[src/rtl/pipeline_ctrl_pkg.sv]
// Shared encodings, widths and default parameter values for the pipeline
// stall/flush controller.
package pipeline_ctrl_pkg;

  typedef enum logic [1:0] {
    RUN        = 2'd0,
    LOAD_STALL = 2'd1,
    MULDIV     = 2'd2
  } ctrl_state_e;

  localparam int STALL_CNT_W       = 16;
  localparam int WAIT_CNT_W        = 8;
  localparam int MULDIV_CNT_W      = 4;
  localparam int MULDIV_CYCLES_DEF = 4;
  localparam int MAX_MEM_WAIT_DEF  = 15;

endpackage

[src/rtl/pipeline_stall_controller_if.sv]
// Hazard requests into the controller and pipeline enables/flushes out of it.
interface pipeline_stall_controller_if;
  logic       load_use_hazard;
  logic       branch_taken;
  logic       mem_busy;
  logic       muldiv_start;
  logic       PC_write;
  logic       IF_ID_write;
  logic       IF_ID_flush;
  logic       ID_EXE_write;
  logic       ID_EXE_flush;
  logic       EXE_MEM_write;
  logic       EXE_MEM_flush;
  logic       mem_timeout;
  logic [1:0] ctrl_state;
  logic [15:0] stall_count;

  // Pipeline side: raises hazard requests, consumes the controls.
  modport master (
    output load_use_hazard, branch_taken, mem_busy, muldiv_start,
    input  PC_write, IF_ID_write, IF_ID_flush, ID_EXE_write, ID_EXE_flush,
           EXE_MEM_write, EXE_MEM_flush, mem_timeout, ctrl_state, stall_count
  );

  // Controller side.
  modport slave (
    input  load_use_hazard, branch_taken, mem_busy, muldiv_start,
    output PC_write, IF_ID_write, IF_ID_flush, ID_EXE_write, ID_EXE_flush,
           EXE_MEM_write, EXE_MEM_flush, mem_timeout, ctrl_state, stall_count
  );
endinterface

[src/rtl/pipeline_stall_controller_sat_counter.sv]
// Saturating up-counter with synchronous clear; clear wins over increment.
module sat_counter #(
  parameter int W = 8
) (
  input  logic         clk,
  input  logic         reset,
  input  logic         inc,
  input  logic         clr,
  output logic [W-1:0] count_o
);

  logic [W-1:0] count_q, count_d;

  // Next count: clear, else increment unless already at all-ones.
  always_comb begin
    count_d = count_q;
    if (clr) begin
      count_d = '0;
    end else if (inc && (count_q != {W{1'b1}})) begin
      count_d = count_q + W'(1);
    end
  end

  // Count register.
  always_ff @(posedge clk) begin
    if (reset) count_q <= '0;
    else       count_q <= count_d;
  end

  assign count_o = count_q;

endmodule

[src/rtl/pipeline_stall_controller.sv]
// Fixed-priority stall/freeze/flush sequencer for the 5-stage pipeline:
// mem_busy > mul/div > branch > load-use. Controls are combinational from
// state and inputs; state and debug counters are registered.
module pipeline_stall_controller
  import pipeline_ctrl_pkg::*;
#(
  parameter int MULDIV_CYCLES = MULDIV_CYCLES_DEF,
  parameter int MAX_MEM_WAIT  = MAX_MEM_WAIT_DEF
) (
  input  logic                        clk,
  input  logic                        reset,
  pipeline_stall_controller_if.slave  bus
);

  ctrl_state_e             state_q, state_d;
  logic [MULDIV_CNT_W-1:0] md_cnt_q, md_cnt_d;
  logic                    timeout_q, timeout_d;
  logic [WAIT_CNT_W-1:0]   wait_cnt;
  logic [STALL_CNT_W-1:0]  stall_cnt;

  // Arbitration: outputs and next state, defaults first.
  always_comb begin
    bus.PC_write      = 1'b1;
    bus.IF_ID_write   = 1'b1;
    bus.IF_ID_flush   = 1'b0;
    bus.ID_EXE_write  = 1'b1;
    bus.ID_EXE_flush  = 1'b0;
    bus.EXE_MEM_write = 1'b1;
    bus.EXE_MEM_flush = 1'b0;
    state_d           = state_q;
    md_cnt_d          = md_cnt_q;
    if (reset) begin
      state_d  = RUN;
      md_cnt_d = '0;
    end else if (bus.mem_busy) begin
      // Whole pipe freezes; state and mul/div count hold.
      bus.PC_write      = 1'b0;
      bus.IF_ID_write   = 1'b0;
      bus.ID_EXE_write  = 1'b0;
      bus.EXE_MEM_write = 1'b0;
    end else if (state_q == MULDIV) begin
      bus.PC_write      = 1'b0;
      bus.IF_ID_write   = 1'b0;
      bus.ID_EXE_write  = 1'b0;
      bus.EXE_MEM_flush = 1'b1;
      // Leave when the count reaches zero so the stall is MULDIV_CYCLES-1 long.
      md_cnt_d = md_cnt_q - MULDIV_CNT_W'(1);
      if (md_cnt_q <= MULDIV_CNT_W'(1)) state_d = RUN;
    end else if (bus.muldiv_start) begin
      bus.PC_write      = 1'b0;
      bus.IF_ID_write   = 1'b0;
      bus.ID_EXE_write  = 1'b0;
      bus.EXE_MEM_flush = 1'b1;
      md_cnt_d          = MULDIV_CNT_W'(MULDIV_CYCLES - 2);
      state_d           = (MULDIV_CYCLES == 2) ? RUN : MULDIV;
    end else if (bus.branch_taken) begin
      // Kills the two younger instructions, including any load-use victim.
      bus.IF_ID_flush  = 1'b1;
      bus.ID_EXE_flush = 1'b1;
      state_d          = RUN;
    end else if (bus.load_use_hazard && (state_q == RUN)) begin
      bus.PC_write     = 1'b0;
      bus.IF_ID_write  = 1'b0;
      bus.ID_EXE_flush = 1'b1;
      state_d          = LOAD_STALL;
    end else begin
      state_d = RUN;
    end
  end

  // Sticky timeout: set on the busy cycle that brings the wait count to the limit.
  always_comb begin
    timeout_d = timeout_q;
    if (bus.mem_busy && (wait_cnt >= WAIT_CNT_W'(MAX_MEM_WAIT - 1))) timeout_d = 1'b1;
  end

  // State, mul/div counter and timeout flag registers.
  always_ff @(posedge clk) begin
    if (reset) begin
      state_q   <= RUN;
      md_cnt_q  <= '0;
      timeout_q <= 1'b0;
    end else begin
      state_q   <= state_d;
      md_cnt_q  <= md_cnt_d;
      timeout_q <= timeout_d;
    end
  end

  sat_counter #(.W(WAIT_CNT_W)) u_wait_cnt (
    .clk     (clk),
    .reset   (reset),
    .inc     (bus.mem_busy),
    .clr     (!bus.mem_busy),
    .count_o (wait_cnt)
  );

  sat_counter #(.W(STALL_CNT_W)) u_stall_cnt (
    .clk     (clk),
    .reset   (reset),
    .inc     (!bus.PC_write),
    .clr     (1'b0),
    .count_o (stall_cnt)
  );

  assign bus.mem_timeout = timeout_q;
  assign bus.ctrl_state  = state_q;
  assign bus.stall_count = stall_cnt;

endmodule

[src/flat_wrapper.sv]
// flat-port wrapper written by rule: the top's interface ports become plain ports
module pipeline_stall_controller_flat import pipeline_ctrl_pkg::*;
#(
  parameter int MULDIV_CYCLES = MULDIV_CYCLES_DEF,
  parameter int MAX_MEM_WAIT  = MAX_MEM_WAIT_DEF
)
  (clk, reset, bus_load_use_hazard, bus_branch_taken, bus_mem_busy, bus_muldiv_start, bus_PC_write, bus_IF_ID_write, bus_IF_ID_flush, bus_ID_EXE_write, bus_ID_EXE_flush, bus_EXE_MEM_write, bus_EXE_MEM_flush, bus_mem_timeout, bus_ctrl_state, bus_stall_count);
  pipeline_stall_controller_if bus_i ();
  input  logic clk;
  input  logic reset;
  input wire logic [$bits(bus_i.load_use_hazard)-1:0] bus_load_use_hazard;
  input wire logic [$bits(bus_i.branch_taken)-1:0] bus_branch_taken;
  input wire logic [$bits(bus_i.mem_busy)-1:0] bus_mem_busy;
  input wire logic [$bits(bus_i.muldiv_start)-1:0] bus_muldiv_start;
  output wire logic [$bits(bus_i.PC_write)-1:0] bus_PC_write;
  output wire logic [$bits(bus_i.IF_ID_write)-1:0] bus_IF_ID_write;
  output wire logic [$bits(bus_i.IF_ID_flush)-1:0] bus_IF_ID_flush;
  output wire logic [$bits(bus_i.ID_EXE_write)-1:0] bus_ID_EXE_write;
  output wire logic [$bits(bus_i.ID_EXE_flush)-1:0] bus_ID_EXE_flush;
  output wire logic [$bits(bus_i.EXE_MEM_write)-1:0] bus_EXE_MEM_write;
  output wire logic [$bits(bus_i.EXE_MEM_flush)-1:0] bus_EXE_MEM_flush;
  output wire logic [$bits(bus_i.mem_timeout)-1:0] bus_mem_timeout;
  output wire logic [$bits(bus_i.ctrl_state)-1:0] bus_ctrl_state;
  output wire logic [$bits(bus_i.stall_count)-1:0] bus_stall_count;
  assign bus_i.load_use_hazard = bus_load_use_hazard;
  assign bus_i.branch_taken = bus_branch_taken;
  assign bus_i.mem_busy = bus_mem_busy;
  assign bus_i.muldiv_start = bus_muldiv_start;
  assign bus_PC_write = bus_i.PC_write;
  assign bus_IF_ID_write = bus_i.IF_ID_write;
  assign bus_IF_ID_flush = bus_i.IF_ID_flush;
  assign bus_ID_EXE_write = bus_i.ID_EXE_write;
  assign bus_ID_EXE_flush = bus_i.ID_EXE_flush;
  assign bus_EXE_MEM_write = bus_i.EXE_MEM_write;
  assign bus_EXE_MEM_flush = bus_i.EXE_MEM_flush;
  assign bus_mem_timeout = bus_i.mem_timeout;
  assign bus_ctrl_state = bus_i.ctrl_state;
  assign bus_stall_count = bus_i.stall_count;
  pipeline_stall_controller #(.MULDIV_CYCLES(MULDIV_CYCLES), .MAX_MEM_WAIT(MAX_MEM_WAIT)) u_core (.clk(clk), .reset(reset), .bus(bus_i));
endmodule
[config.mk]
export PLATFORM = ihp-sg13g2
export DESIGN_NAME = pipeline_stall_controller_flat
export DESIGN_NICKNAME = d
export VERILOG_FILES = /design/src/rtl/pipeline_ctrl_pkg.sv /design/src/rtl/pipeline_stall_controller_if.sv /design/src/rtl/pipeline_stall_controller_sat_counter.sv /design/src/rtl/pipeline_stall_controller.sv /design/src/flat_wrapper.sv
export SDC_FILE = /design/constraint.sdc
export NUM_CORES = 1
export LEC_CHECK = 0
export BUFFER_PORTS_ARGS = -buffer_cell sg13g2_buf_2
export CAP_MARGIN = 20
export CORE_ASPECT_RATIO = 0.9
export CORE_MARGIN = 24
export CORE_UTILIZATION = 45
export CTS_CLUSTER_DIAMETER = 50
export CTS_CLUSTER_SIZE = 7
export DETAILED_ROUTE_END_ITERATION = 8
export GPL_TIMING_DRIVEN = 0
export PLACE_DENSITY = 0.68
export SLEW_MARGIN = 30
export SYNTH_ARGS = -nofsm -noshare
export SYNTH_HDL_FRONTEND = slang
export SYNTH_HIERARCHICAL = 1
export SYNTH_SLANG_ARGS = --single-unit
[constraint.sdc]
create_clock -name clk -period 2.25 [get_ports clk]
set_input_delay 0.1125 -clock clk [delete_from_list [all_inputs] [get_ports clk]]
set_output_delay 0.1125 -clock clk [all_outputs]
set_load 0.02 [all_outputs]
# ---- Yosys cells after proc, flatten, opt, wreduce, memory -nomap -nowiden
# Cells that the tools add are included.
# W data, S select, Z words.
dict set report word_totals {
  ff_bits 31
  inputBits 6
  out_inout_bits 26
  word_cells 59
}
dict set report op_classes {
  n_addsub 3
  n_lt_le_gt_ge 2
  n_eq_ne 4
  muxes 34
  n_bitwise 1
  reduce_logical 10
}
# operator count
set ops {}
lappend ops {{$mux W1} 28}
lappend ops {{$add A16 B1 Y16 const B} 1}
lappend ops {{$ne A16 B16 Y1 const B} 1}
lappend ops {{$add A8 B1 Y8 const B} 1}
lappend ops {{$ge A8 B4 Y1 const B} 1}
lappend ops {{$mux W2} 4}
lappend ops {{$mux W4} 2}
lappend ops {{$ne A8 B8 Y1 const B} 1}
lappend ops {{$le A4 B1 Y1 const B} 1}
lappend ops {{$logic_and A1 B1 Y1} 4}
lappend ops {{$reduce_and A2 Y1} 2}
lappend ops {{$sub A4 B1 Y4 const B} 1}
lappend ops {{$eq A2 B2 Y1 const B} 1}
lappend ops {{$logic_not A2 Y1} 1}
lappend ops {{$ne A2 B2 Y1 const B} 1}
lappend ops {{$reduce_bool A2 Y1} 1}
lappend ops {{$reduce_or A2 Y1} 1}
lappend ops {{$logic_not A1 Y1} 1}
lappend ops {{$not A1 Y1} 1}

# ---- Logic depth before layout (Yosys ltp)
# Gate-level depths: netlist of the first run.
dict set report depth {
  ltp_word 10
  ltp_mapped 7
  mapped_depth_nobuf 7
}

# ---- Modules after synthesis
# The synthesis of the first run kept the hierarchy.
# mod n_inst cells_each area_each_um2 seq_area_each_um2
set modules_own_cells {}
lappend modules_own_cells {{sat_counter (u_core.u_stall_cnt)} 1 93 1533.2 783.8}
lappend modules_own_cells {pipeline_stall_controller 1 65 907.1 342.9}
lappend modules_own_cells {{sat_counter (u_core.u_wait_cnt)} 1 46 772.9 391.9}

# ---- Worst setup path before layout of the first run
# OpenSTA, ideal clock, no wires.
dict set report synth_path {
  kind {register to register}
  from {register u_core.state_q[1], in the netlist u_core/bus.ctrl_state[1]}
  to {register u_core.u_stall_cnt.count_q[12], in the netlist u_core/u_stall_cnt/count_o[12]}
  setup_time_ns 0.126
  arrival_ns 1.177
  required_ns 2.124
  path_slack_ns 0.947
  stages_incl_launch_ff 7
  n_path_buf 0
  synth_period_minus_slack_ns 1.303
  cell_sequence {dfrbpq_1 > o21ai_1 > a21oi_1 > nand3_1 > or4_1 > or3_1 > a21oi_1}
}
dict set report synth_between {
  elab_chain_len 10
  elab_cells_between_ends 11
  cone_classes {eq/ne (1); mux (6); reduce/logical (4)}
}
# item line
set synth_lines {}
lappend synth_lines {{start, declared} pipeline_stall_controller.sv:15} ;# ctrl_state_e state_q, state_d;
lappend synth_lines {{start signal, assigned} pipeline_stall_controller.sv:84} ;# state_q <= state_d;
lappend synth_lines {{$logic_not A2 Y1} pipeline_stall_controller.sv:61} ;# end else if (bus.load_use_hazard && (state_q == RUN)) begin
lappend synth_lines {{$logic_and A1 B1 Y1} pipeline_stall_controller.sv:61}
lappend synth_lines {{$mux W1} pipeline_stall_controller.sv:61}
lappend synth_lines {{$mux W1} pipeline_stall_controller.sv:56} ;# end else if (bus.branch_taken) begin
lappend synth_lines {{$mux W1} pipeline_stall_controller.sv:49} ;# end else if (bus.muldiv_start) begin
lappend synth_lines {{$mux W1 *} pipeline_stall_controller.sv:41} ;# end else if (state_q == MULDIV) begin
lappend synth_lines {{$mux W1 *} pipeline_stall_controller.sv:35} ;# end else if (bus.mem_busy) begin
lappend synth_lines {{$mux W1 *} pipeline_stall_controller.sv:32} ;# if (reset) begin
lappend synth_lines {{$logic_not A1 Y1 *} pipeline_stall_controller.sv:101} ;# .inc (!bus.PC_write),
lappend synth_lines {{$logic_and A1 B1 Y1 *} pipeline_stall_controller_sat_counter.sv:19} ;# end else if (inc && (count_q != {W{1'b1}})) begin
lappend synth_lines {{end signal, assigned} pipeline_stall_controller_sat_counter.sv:27} ;# else count_q <= count_d;
lappend synth_lines {{end, declared} pipeline_stall_controller_sat_counter.sv:12} ;# logic [W-1:0] count_q, count_d;
# Every way passes the cells marked *; elsewhere a longest branch is shown, timed or not.
# A chain may end at the register's enable or synchronous reset.

# ---- Worst setup path in the final report of the first run
dict set report layout_path {
  from {input port reset}
  to {register u_core.u_stall_cnt.count_q[9], in the netlist u_core/u_stall_cnt/count_o[9]}
}
dict set report layout_between {
  elab_chain_len 3
}
# item line
set layout_lines {}
lappend layout_lines {{start, declared} flat_wrapper.sv:10} ;# input logic reset;
lappend layout_lines {{$mux W1} pipeline_stall_controller.sv:32}
lappend layout_lines {{$logic_not A1 Y1} pipeline_stall_controller.sv:101}
lappend layout_lines {{$logic_and A1 B1 Y1} pipeline_stall_controller_sat_counter.sv:19}
# Several ways; a longest one is shown, not always the timed one.

==> flow_results.org, run 1 <==
** Outcome
- The run finished with clean final reports.

** Yosys
- In the synthesized netlist, the number of instances is 204.
- Prevailing post-synth register cell :: sg13g2_dfrbpq_1
- Yosys printed 6 warnings.
- Number of storage elements in the synthesis netlist :: 31
- Summing the areas of all compound-gate instances in the mapped netlist gives 15.13% of the synthesized area.
- By count the netlist is led by 31 x sg13g2_dfrbpq_1, 24 x sg13g2_a21oi_1, 18 x sg13g2_nor2_1, 18 x sg13g2_o21ai_1, 15 x sg13g2_nor3_1.
- sg13g2_dfrbpq_1 takes more of the synthesized area than any other cell.
- In this run, distinct cell masters in the synthesized netlist total 31.
- After synthesis, the largest family of logic cells by area is simple AND/OR/NAND/NOR gates.
- The cell area that synthesis handed to floorplanning was 0.003213 mm^2.
- By area the synthesized netlist is led by sg13g2_dfrbpq_1 47%, sg13g2_a21oi_1 6.8%, sg13g2_o21ai_1 5.1%.
- Fraction of the mapped netlist area in simple logic gates :: 31.11%
- Mean instance size in the synthesized netlist :: 15.75 um^2
- Yosys instantiated no cell more often than sg13g2_dfrbpq_1.
- Multiplexer cells account for 1.694% of the synthesized area.
- Summing the sequential cell areas from Yosys gives 47.26% of the chip area.
- The synthesized netlist devotes 0% of its cell area to XOR and XNOR gates.
- Top cell type's share of synthesized area :: 47.26%

** GRT
- The number of antenna violations at the first check in global routing was 0.
- Metal3 global-route usage :: 8.161%
- Pin count of the biggest net entering global routing :: 9
- Number of global-route vias before repair :: 1581
- Global routing consumed, on the Metal2 layer, 11.33% of the routing resources.
- Global routing consumed, on the Metal4 layer, 0% of the routing resources.
- Metal2 is the most crowded layer.
- Global-route wire length before repair :: 9.453 mm
- For this run, the total global-route usage over all layers was measured as 4.771%.
- Summed over all layers, the global routing overflow is 0.

** STA
- Headroom to the max-slew limit came out at 86.68%.
- Sum of negative setup slack :: 0 ns
- Setup repair after global routing left no endpoint under its margin.
- Final Setup Violations :: 0
- Between clock sinks in the finished design, the worst skew comes to 0.005246 ns.
- Final slew viol count :: 0
- The total count of hold-check failures in the final report is 0.
- The number of max-fanout violations in the final report is 0.
- Time the worst path needs with I/O delays and setup :: 1.538 ns
- The worst path uses 68.34% of the clock period.
- Based on the critical path, the design can be clocked at up to 650.3 MHz.
- Slew of the pin with the lowest slew margin :: 0.3340 ns

** Placement
- Cell area reported after detailed placement :: 0.003749 mm^2
- The congestion estimate from routability-driven global placement came to 0.4934.
- Count of input and output buffers :: 31
- Sum of net half-perimeters after detailed placement :: 4.540 mm

** Worst setup path
- Crit-path max FO :: 8
- The critical path in this run is classified as in2reg.
- Data on the critical path is required at its endpoint by 2.33 ns.
- Start point of the critical path :: reset
- Cell family contributing the most delay on the critical path :: simple AND/OR/NAND/NOR gates
- On the worst path, the slowest cell contributes a delay of 0.28 ns.
- The slowest stage of the critical path belongs to the cell sg13g2_nand4_1.
- The most numerous cell type found on the critical path is sg13g2_buf_1.
- Together, buffers and inverters on the worst path number 4.
- Worst reg2reg startpoint :: u_core/bus.ctrl_state[1]
- Walking the worst path, the cells encountered are buf_2, buf_1, buf_1, buf_1, a21oi_1, and3_1, nand4_1, or4_1, o21ai_1.
- Category of the worst setup path launch point :: input pin
- STA classifies the critical path endpoint as a register.
- Arrival time at the worst endpoint :: 1.62 ns

** Clock tree
- Number of H-tree levels :: 3
- Max Root-Sink Buffers :: 2
- For this design, the sink count on the clock tree is 31.
- Count of cells resized by post-cts repair :: 0
- The tree is rooted in a sg13g2_buf_4.
- TritonCTS created 9 clock buffers.
- CTS tree :: built
- After clock tree synthesis, the setup repair step added 0 buffers.
- Worst skew pair latency :: 0.22 ns
- Clock-pin slew was measured on the worst setup and hold paths at 0.04 ns.
- For this design, the CTS-stage hold fixing added 0 buffers.

** Hold path
- Startpoint of the worst hold path :: bus_branch_taken
- The min-delay analysis places its worst path in the category in2reg.

** Job
- Max-Cap Viols :: 0

** Cells and area
- Of the cells placed in the final design, the portion with a size suffix greater than 1 is 17.14%.
- Layout Nets :: 287
- The repair_antennas step left the layout with diodes totalling 0.
- Area used by multi-input combinational logic :: 0.001540 mm^2
- From synthesis to final layout, the design area changed by 20.89%.
- Non-Filler Cell Area, Final :: 0.003885 mm^2
- Register area :: 0.001519 mm^2
- Final-layout fill cell count :: 391

** Detailed routing
- Iteration count of the initial detailed-routing pass :: 4
- In the routed layout, each cell is associated on average with a via count of 5.521.
- Total via count after detailed routing :: 1546
- Remaining number of nets flagged by the antenna check after routing :: 0
- Number of DRC violations after detailed routing :: 0
- After the first detailed-routing iteration, the DRC count stood at 130.
- Final routed wire length divided by cell count :: 21.36 um
- The final layout contains routed wiring with a total length of 5.980 mm.

** Die
- The design received a total of 0 well taps at floorplan.
- During I/O placement, the number of pins put on the boundary was 32.
- The floorplan step set the die height to 128.2 um.
- Die X-Extent :: 137.1 um
- The floorplan step defined a die boundary enclosing 0.01757 mm^2.
- CORE AREA :: 0.006713 mm^2
- Row count :: 20
- Effective utilization at floorplan :: 47.86%

** Power
- Final Total Pwr :: 1.110 mW
- In this run the static leakage power is 188.1 nW.
- The worst-case IR drop observed on VDD is 2.408 mV.
- Power density over the cells :: 285.8 mW/mm^2
==> stage by stage <==
step / hold slack [ns] / utilization [%] / std cells / worst slack (ns)
after floorplan: 0.2396 / - / 233 / 0.9467
after global placement: 0.3064 / 55.19 / 264 / 0.7019
after detailed placement: 0.3073 / 55.84 / 270 / 0.5343
after CTS: 0.1263 / 57.86 / 280 / 0.7324
after global routing: 0.1346 / 57.86 / 280 / 0.6006
final: 0.1440 / 57.86 / 280 / 0.7123
==> state kept, by name, indices dropped and copies added, names as in the netlist <==
name	cells
u_core/u_stall_cnt/count_o	16
u_core/u_wait_cnt/count_o	8
u_core/md_cnt_q	4
u_core/bus.ctrl_state	2
u_core/bus.mem_timeout	1
==> worst min-delay path, delay by kind of cell <==
| kind | cells | cell delay, ns |
|---|---|---|
| AOI/OAI and AO/OA | 1 | 0.07 |
| and+or+nand+nor | 2 | 0.07 |
| buffers and inverters | 1 | 0.06 |
==> layer usage <==
layer | up-vias | routed length, um
Metal3 | 19 | 2706
Metal2 | 648 | 3161
Metal5 | - | 0
Metal1 | 879 | -
Metal4 | 0 | 113
==> report_power, final <==
group	switching, mW	internal, mW
clock network	0.126	0.147
registers	0.00735	0.757
logic	0.0436	0.0291
total	0.177	0.933
==> final cells by class <==
class | instances | share of cell area, %
repair buffers | 37 | 8.361
multi-input cells | 154 | 39.65
inverters | 9 | 1.261
flip-flops and latches | 31 | 39.09
tie cells | 33 | 6.165
clock inverters | 1 | 0.1401
plain buffers | 6 | 1.962
clock buffers | 9 | 3.363
==> path summary, 6_finish.rpt <==
path / end / slack (ns) / cells past startpoint
setup reg to reg: u_core/u_stall_cnt/count_o[9] / 0.72 / 6
setup / recovery: u_core/u_stall_cnt/count_o[9] / 0.71 / 9
hold reg to reg: u_core/u_stall_cnt/count_o[5] / 0.32 / 2
hold / removal: u_core/bus.ctrl_state[0] / 0.14 / 4
==> layout by cell type, fill, tap and decap left out, types with 4 or more instances in the layout <==
master | synthesis | layout
sg13g2_a21oi_1 | 24 | 24
sg13g2_and3_1 | 6 | 6
sg13g2_and4_1 | 4 | 4
sg13g2_buf_1 | 4 | 10
sg13g2_buf_2 | 0 | 31
sg13g2_buf_4 | 0 | 9
sg13g2_dfrbpq_1 | 31 | 31
sg13g2_inv_1 | 9 | 10
sg13g2_nand2_1 | 8 | 8
sg13g2_nand2b_1 | 9 | 9
sg13g2_nand3_1 | 6 | 6
sg13g2_nand4_1 | 7 | 7
sg13g2_nor2_1 | 18 | 18
sg13g2_nor2b_1 | 6 | 6
sg13g2_nor3_1 | 15 | 15
sg13g2_nor4_1 | 4 | 4
sg13g2_o21ai_1 | 18 | 18
sg13g2_or2_1 | 4 | 4
sg13g2_tiehi | 3 | 31
==> logic make-up after synthesis <==
kind of cell / after synthesis
compound gates: 50
buf+inv: 15
flops: 31
mux: 3
other cells: 4
simple gates: 101
Power figures use the tool's default switching activity.
==> inputs of run 2 (changes only) <==
ABC_AREA = 1   (was default)
PLACE_DENSITY = 0.7   (was 0.68)
clock period = 1.3 ns   (was 2.25 ns; I/O delays follow)
==> flow_results.org, run 2 <==
** Clock tree
- The count of clock tree sinks came to 31 (unchanged).
- The worst-case clock buffer depth was 2 (unchanged).
- Number of buffers created by CTS :: 9 (unchanged)
- The H-tree depth was 3 (unchanged).
- The clock tree from TritonCTS is built (unchanged).
- The count of hold buffers inserted by post-cts repair is 0 (unchanged).
- The clock input transition at the sequential cells of the worst setup and hold paths came to 0.04 ns (about the same).
- The library cell used as clock root buffer was sg13g2_buf_4 (unchanged).
- Worst skew pair latency :: 0.22 ns (about the same)

** Detailed routing
- Final routed wire length divided by cell count :: 18.94 um (was 21.36 um)
- The number of DRC violations after detailed-routing iteration 0 came to 92 (was 130).
- Routed WL :: 6.459 mm (was 5.980 mm)
- Remaining number of nets flagged by the antenna check after routing :: 0 (unchanged)
- Via count normalized by instance count :: 5.038 (was 5.521)
- Number of DRC violations after detailed routing :: 0 (unchanged)
- Total via count after detailed routing :: 1718 (was 1546)
- Iteration count of the initial detailed-routing pass :: 4 (unchanged)

** Worst setup path
- The category of the critical setup timing path was reg2reg (was in2reg).
- The critical path data required time was 1.40 ns (was 2.33 ns).
- The endpoint arrival time on the critical path came to 1.73 ns (was 1.62 ns).
- Capturing element type of the critical path :: register (unchanged)
- Category of the worst setup path launch point :: register (was input pin)
- The largest fanout on the critical path came to 5 (was 8).

** STA
- The final-report setup violation count came to 16 (was 0).
- Worst clock skew on the final layout :: 0.005803 ns (was 0.005246 ns)
- Post-layout worst setup margin :: -0.3302 ns (was 0.7123 ns)
- Based on the critical path, the design can be clocked at up to 613.4 MHz.
- The number of max-fanout violations in the final report was 0 (unchanged).
- The total count of hold-check failures in the final report came to 0 (unchanged).
- Unrepaired setup endpoints after global routing :: true (was false)
- Dividing the final minimum period by the clock period gives 125.4%.
- Final slew viol count :: 0 (unchanged)
- Slew of the pin with the lowest slew margin :: 0.2901 ns (was 0.3340 ns)
- Worst-case headroom to the max-slew limit :: 88.43% (was 86.68%)
- Time the worst path needs with I/O delays and setup :: 1.630 ns
- The smallest hold slack was 0.05097 ns (was 0.1440 ns).

** Yosys
- The warning count from the yosys run came to 6 (unchanged).
- The combinational family with the most area after synthesis is simple AND/OR/NAND/NOR gates (unchanged).
- The library cell occupying the most area in the post-synthesis netlist was sg13g2_dfrbpq_1 (unchanged).
- Unique masters post-synth :: 26 (was 31)
- The number of flip-flops and latches in the synthesized netlist is 31 (unchanged).
- The average footprint of a synthesized cell was 14.02 um^2 (was 15.75 um^2).
- The number of instances in the synthesized netlist came to 236 (was 204).
- Fraction of synthesized area in multiplexers :: 0% (was 1.694%)
- Most used standard cell by instance count after synthesis :: sg13g2_nand2_1 (was sg13g2_dfrbpq_1)
- The part of the Yosys area used for sequential elements came to 45.89% (was 47.26%).
- Most instantiated cells after synthesis :: 49 x sg13g2_nand2_1, 31 x sg13g2_dfrbpq_1, 28 x sg13g2_inv_1 (was 31 x sg13g2_dfrbpq_1, 24 x sg13g2_a21oi_1, 18 x sg13g2_nor2_1, 18 x sg13g2_o21ai_1, 15 x sg13g2_nor3_1)
- Prevailing post-synth register cell :: sg13g2_dfrbpq_1 (unchanged)
- Fraction of the mapped netlist area in simple logic gates :: 33.06% (was 31.11%)
- Share of the synthesized area in compound gates (AO/OA/AOI/OAI) :: 8.388% (was 15.13%)
- Leading cell types by total area after synthesis :: sg13g2_dfrbpq_1 46%, sg13g2_nand2_1 11%, sg13g2_a21oi_1 7.4% (was sg13g2_dfrbpq_1 47%, sg13g2_a21oi_1 6.8%, sg13g2_o21ai_1 5.1%)
- The post-synthesis share of cell area spent on xor and xnor gates came to 3.509% (was 0%).
- Cell Area, Synth :: 0.003309 mm^2 (was 0.003213 mm^2)
- The area fraction of the dominant cell type after synthesis is 45.89% (was 47.26%).

** Die
- The die outline area was 0.01790 mm^2 (was 0.01757 mm^2).
- The starting utilization of the core area is 48.51% (was 47.86%).
- The standard-cell row count is 20 (unchanged).
- Die X-Extent :: 138.4 um (was 137.1 um)
- The core box area came to 0.006822 mm^2 (was 0.006713 mm^2).
- The total number of tap cells was 0 (unchanged).
- Number of top-level design ports :: 32 (unchanged)
- DIE HEIGHT :: 129.4 um (was 128.2 um)

** GRT
- The overall track demand over capacity in global routing is 5.292% (was 4.771%).
- Pin count of the biggest net entering global routing :: 9 (unchanged)
- Global-route wire length before repair :: 10.49 mm (was 9.453 mm)
- The Metal3 capacity usage during global routing was 8.210% (was 8.161%).
- The global-route Metal4 utilization is 0% (unchanged).
- The number of antenna violations at the first check in global routing was 0 (unchanged).
- The Metal2 layer usage reported by global route came to 13.73% (was 11.33%).
- GRT Max-Usage Layer :: Metal2 (unchanged)
- The via count of the first global-routing pass was 1783 (was 1581).
- Total congestion overflow :: 0 (unchanged)

** Placement
- The post-DP HPWL was 4.643 mm (was 4.540 mm).
- The worst slack at placement was -0.5392 ns (was 0.5343 ns).
- The global placement routability congestion was 0.5207 (was 0.4934).
- The number of placed instances, taps included is 299 (was 270).
- Count of input and output buffers :: 31 (unchanged)

** Outcome
- Run status :: complete, but fails checks (was finished clean)
- The checks that failed: negative setup slack.

** Cells and area
- Register area :: 0.001526 mm^2 (was 0.001519 mm^2)
- The fraction of final layout cells with drive strength greater than 1 was 26.10% (was 17.14%).
- The utilization after layout came to 63.96% (was 57.86%).
- The number of antenna cells inserted came to 0 (unchanged).
- Commonest cells after routing, fill and taps aside :: 42 x sg13g2_nand2_1, 34 x sg13g2_buf_1, 31 x sg13g2_buf_2, 31 x sg13g2_tiehi, 28 x sg13g2_inv_1 (was 31 x sg13g2_buf_2, 31 x sg13g2_dfrbpq_1, 31 x sg13g2_tiehi)
- Area delta synth->final :: 31.85% (was 20.89%)
- Most frequent standard cell in the layout excluding fill and tap cells :: sg13g2_nand2_1
- The final non-filler cell total came to 341 (was 280).
- The number of inserted filler cells in the final layout was 399 (was 391).
- Area used by multi-input combinational logic :: 0.001580 mm^2 (was 0.001540 mm^2)
- Max reg flops :: 16 (unchanged)
- Layout Nets :: 343 (was 287)

** Power
- Power density over the cells :: 459.2 mW/mm^2 (was 285.8 mW/mm^2)
- Standby leakage power :: 167.3 nW (was 188.1 nW)
- The total design power was 2.004 mW (was 1.110 mW).
- The worst ir drop on vdd is 4.917 mV (was 2.408 mV).

** Job
- Max-Cap Viols :: 0 (unchanged)

** Hold path
- Hold/Removal Path Class :: in2reg (unchanged)
run 2: changes by cell type after synthesis, sizes merged, moves of 4 or more:
cell	previous run	this run
nor4	6	1
or2	4	0
nand2b	10	4
nand4	7	3
xnor2	0	8
o21ai	18	2
and4	4	0
nand3	6	23
and3	6	0
nand2	8	56
inv	9	32
run 2: where the power goes:
group / internal [mW] / switching [mW] / total [mW]
registers: 1.31 / 0.00956 / 1.32
clock network: 0.298 / 0.238 / 0.536
logic: 0.0490 / 0.0982 / 0.147
total: 1.66 / 0.346 / 2.00
run 2: critical path, cell delays in order, from the launching register on:
cell and delay [ns]:
sg13g2_dfrbpq_2 0.20, sg13g2_nand2_2 0.07, sg13g2_nor3_2 0.10, sg13g2_nand4_1 0.18, sg13g2_nor3_2 0.13, sg13g2_nand3_1 0.16, sg13g2_nor3_2 0.11, sg13g2_nand3_1 0.10
sg13g2_buf_4 0.11, sg13g2_buf_8 0.08, sg13g2_buf_8 0.07, sg13g2_nand2_2 0.03, sg13g2_buf_1 0.07, sg13g2_nand2_2 0.05, sg13g2_a21oi_2 0.06
run 2: kinds of logic after synthesis:
| kind of cell | after synthesis |
|---|---|
| and+or+nand+nor | 127 |
| buffers and inverters | 36 |
| DFF | 31 |
| AOI/OAI and AO/OA | 30 |
| xor gates and xnor gates | 8 |
| other | 4 |
run 2: final timing paths:
| kind | from | endpoint | slack (ns) | cells after the start |
|---|---|---|---|---|
| max | u_core/u_stall_cnt/count_o[0] | u_core/u_stall_cnt/count_o[2] | -0.33 | 14 |
| min | reset | u_core/md_cnt_q[0] | 0.05 | 2 |
| max reg2reg | u_core/u_stall_cnt/count_o[0] | u_core/u_stall_cnt/count_o[2] | -0.33 | 14 |
| min reg2reg | u_core/bus.mem_timeout | u_core/bus.mem_timeout | 0.29 | 2 |
run 2: cell type report:
cell class | instances | share of cell area (%)
timing repair buffer | 62 | 13.22
buffer | 4 | 1.871
clock inverter | 1 | 0.1247
clock buffer | 14 | 3.825
sequential | 31 | 34.97
tie | 32 | 5.322
multi-input combinational | 165 | 36.22
inverter | 32 | 4.449
run 2: per-stage QoR:
step	TNS, ns	area, um^2
floorplan	-1.769	3524
global placement	-4.114	3805
detailed placement	-6.180	3834
CTS	-4.264	4313
global route	-5.959	4364
finish	-4.261	4364
run 2: what timing repair did:
| action | CTS | global route |
|---|---|---|
| pin swaps | 14 | 15 |
| gates resized for setup | 16 | 14 |
| setup endpoints to repair | 16 | 16 |
| setup buffers | 32 | 6 |
run 2: metal layers:
metal | up-vias | wire, um
Metal5 | - | 0
Metal4 | 0 | 126
Metal3 | 28 | 2778
Metal2 | 733 | 3554
Metal1 | 957 | -
==> inputs of run 3 (changes only) <==
REMOVE_ABC_BUFFERS = 1   (was default)
==> flow_results.org, run 3 (same netlist as run 2, synthesis figures left out) <==
** Detailed routing
- The total via count after detailed routing came to 1700 (was 1718).
- Iteration count of the initial detailed-routing pass :: 4 (unchanged)
- Remaining number of nets flagged by the antenna check after routing :: 0 (unchanged)
- Final routed wire length divided by cell count :: 18.69 um (was 18.94 um)
- The number of remaining DRC errors came to 0 (unchanged).
- Routed WL :: 6.168 mm (was 6.459 mm)
- The via-per-instance ratio is 5.152 (was 5.038).
- DRC marker count from the first detailed-route iteration :: 88 (was 92)

** GRT
- Number of antenna violations at the first check in global routing :: 0 (unchanged)
- The overall track demand over capacity in global routing is 5.060% (was 5.292%).
- Number of global-route vias before repair :: 1749 (was 1783)
- Total congestion overflow :: 0 (unchanged)
- Pin count of the biggest net entering global routing :: 9 (unchanged)
- The global-route wire length before repair came to 10.13 mm (was 10.49 mm).

** Cells and area
- Share of post-route cells with drive strength above 1 :: 25.76% (was 26.10%)
- Antenna fix cells :: 0 (unchanged)
- Commonest cells after routing, fill and taps aside :: 43 x sg13g2_nand2_1, 36 x sg13g2_buf_2, 31 x sg13g2_tiehi (was 42 x sg13g2_nand2_1, 34 x sg13g2_buf_1, 31 x sg13g2_buf_2, 31 x sg13g2_tiehi, 28 x sg13g2_inv_1)
- The number of flip-flops in the largest register was 16 (unchanged).
- The number of nets in the layout is 337 (was 343).
- The commonest non-fill, non-tap cell in the layout was sg13g2_nand2_1 (unchanged).
- The area growth from synthesis to layout was 26.04% (was 31.85%).
- The utilization after layout was 61.14% (was 63.96%).
- Final-layout fill cell count :: 413 (was 399)

** Outcome
- Failing checks :: negative setup slack (unchanged)
- Run status :: complete, but fails checks (unchanged)

** Die
- The die outline area is 0.01790 mm^2 (unchanged).
- The number of top-level pins is 32 (unchanged).
- Die X-Extent :: 138.4 um (unchanged)
- Number of tapcells :: 0 (unchanged)
- Row count :: 20 (unchanged)
- CORE AREA :: 0.006822 mm^2 (unchanged)
- Effective utilization at floorplan :: 48.51% (unchanged)
- DIE HEIGHT :: 129.4 um (unchanged)

** STA
- The smallest hold slack came to 0.04576 ns (was 0.05097 ns).
- The final clock period utilization by the worst path is 116.6% (was 125.4%).
- Final slew viol count :: 0 (unchanged)
- The highest clock rate came to 659.9 MHz (was 613.4 MHz).
- Unrepaired setup endpoints after global routing :: true (unchanged)
- The final critical path time including I/O delays and setup is 1.515 ns (was 1.630 ns).
- Slew of the pin with the lowest slew margin :: 0.2803 ns (was 0.2901 ns)
- Post-layout worst setup margin :: -0.2155 ns (was -0.3302 ns)
- The clock skew after layout was 0.004786 ns (was 0.005803 ns).
- Worst-case headroom to the max-slew limit :: 88.82% (was 88.43%)
- Max-fanout violation count :: 0 (unchanged)
- The final-report setup violation count is 16 (unchanged).
- The total count of hold-check failures in the final report was 0 (unchanged).

** Placement
- Count of input and output buffers :: 31 (unchanged)
- Sum of net half-perimeters after detailed placement :: 4.443 mm (was 4.643 mm)
- Last weighted congestion value of the routability-driven placer :: 0.5318 (was 0.5207)

** Clock tree
- The H-tree depth came to 3 (unchanged).
- Master cell of the clock root buffer :: sg13g2_buf_4 (unchanged)
- Max Root-Sink Buffers :: 2 (unchanged)
- The clock tree from TritonCTS is built (unchanged).
- The count of clock tree sinks came to 31 (unchanged).
- The insertion delay of the later-clocked pin in the worst-skew pair was 0.22 ns (about the same).
- The number of buffers added by the clock tree synthesis step came to 9 (unchanged).
- The clock input transition at the sequential cells of the worst setup and hold paths was 0.04 ns (about the same).
- The count of hold buffers inserted by post-cts repair is 0 (unchanged).

** Worst setup path
- Cell depth of the worst flop-to-flop path :: 12 (was 14)
- The type of destination of the critical path was a register (unchanged).
- The category of the critical setup timing path is reg2reg (unchanged).
- Worst reg2reg startpoint :: u_core/u_stall_cnt/count_o[1] (was u_core/u_stall_cnt/count_o[0])
- Crit-path max FO :: 8 (was 5)
- The critical path data required time was 1.40 ns (about the same).
- The timing startpoint of the critical path is u_core/u_stall_cnt/count_o[1] (was u_core/u_stall_cnt/count_o[0]).
- Slack of the worst reg-to-reg path :: -0.22 ns (was -0.33 ns)
- The endpoint arrival time on the critical path is 1.62 ns (was 1.73 ns).
- Category of the worst setup path launch point :: register (unchanged)
- The end of the worst register-to-register path is u_core/u_stall_cnt/count_o[9] (was u_core/u_stall_cnt/count_o[2]).

** Power
- The leakage power of the design came to 174.2 nW (was 167.3 nW).
- The power per standard cell area is 466.3 mW/mm^2 (was 459.2 mW/mm^2).
- The worst ir drop on vdd came to 2.998 mV (was 4.917 mV).

** Hold path
- The worst min-delay path category was in2reg (unchanged).
- The hold-critical path depth came to 2 (unchanged).
- The end point of the worst hold path was u_core/md_cnt_q[1] (was u_core/md_cnt_q[0]).
- The critical hold path startpoint was reset (unchanged).

** Job
- Max-Cap Viols :: 0 (unchanged)
[run 3: how the worst max path moves through the flow]
stage                                          end  slack (ns)
floorplan            u_core/u_stall_cnt/count_o[0]       -0.48
global placement    u_core/u_stall_cnt/count_o[12]       -0.87
detailed placement   u_core/u_stall_cnt/count_o[2]       -0.50
CTS                  u_core/u_stall_cnt/count_o[9]       -0.22
global route         u_core/u_stall_cnt/count_o[9]       -0.31
finish               u_core/u_stall_cnt/count_o[9]       -0.22
[run 3: repair_timing]
action,CTS,global route
endpoints found under the setup margin,16,16
pin swaps,7,9
setup buffers,27,3
gates resized for setup,14,16
[run 3: area by class of cell]
class                           count  area, um^2  share of cell area, %
Inverter                           32       196.0                  4.698
Clock buffer                        9       130.6                  3.132
Multi-Input combinational cell    165        1564                  37.49
Sequential cell                    31        1526                  36.58
Timing Repair Buffer               60       517.1                  12.40
Clock inverter                      1       5.443                 0.1305
Tie cell                           32       232.2                  5.568
[run 3: routing by layer]
metal | global-route usage [%] | vias to the layer above | wire (um)
Metal1 | - | 940 | -
Metal2 | 12.74 | 732 | 3262
Metal3 | 8.132 | 25 | 2791
Metal4 | 0 | 3 | 97
Metal5 | 0 | - | 16
[run 3: report_power, final]
part	switching [mW]	internal [mW]	total (mW)
Combinational	0.0949	0.0470	0.142
Sequential	0.00974	1.31	1.32
Clock	0.227	0.255	0.482
[run 3: per-stage QoR]
step                power [mW]  setup TNS, ns  cell area (um^2)  cells  setup WS, ns
floorplan                1.422         -6.399              3431    260       -0.4810
global placement         1.465         -11.43              3712    291       -0.8657
detailed placement       1.470         -6.568              3763    298       -0.4953
CTS                      1.957         -2.964              4121    331       -0.2181
global route             2.021         -4.488              4171    330       -0.3128
finish                   1.945         -2.861              4171    330       -0.2155
[run 3: worst max-delay path: stages (launching register included)]
cell and delay (ns):
sg13g2_dfrbpq_2 0.19, sg13g2_nand2_2 0.06, sg13g2_nor3_2 0.09, sg13g2_nand4_1 0.15, sg13g2_nor3_2 0.13, sg13g2_nand3_1 0.14, sg13g2_nor3_2 0.11, sg13g2_nand3_1 0.12
sg13g2_buf_2 0.13, sg13g2_nand2_2 0.10, sg13g2_buf_1 0.10, sg13g2_a21oi_2 0.03, sg13g2_nor2_1 0.05
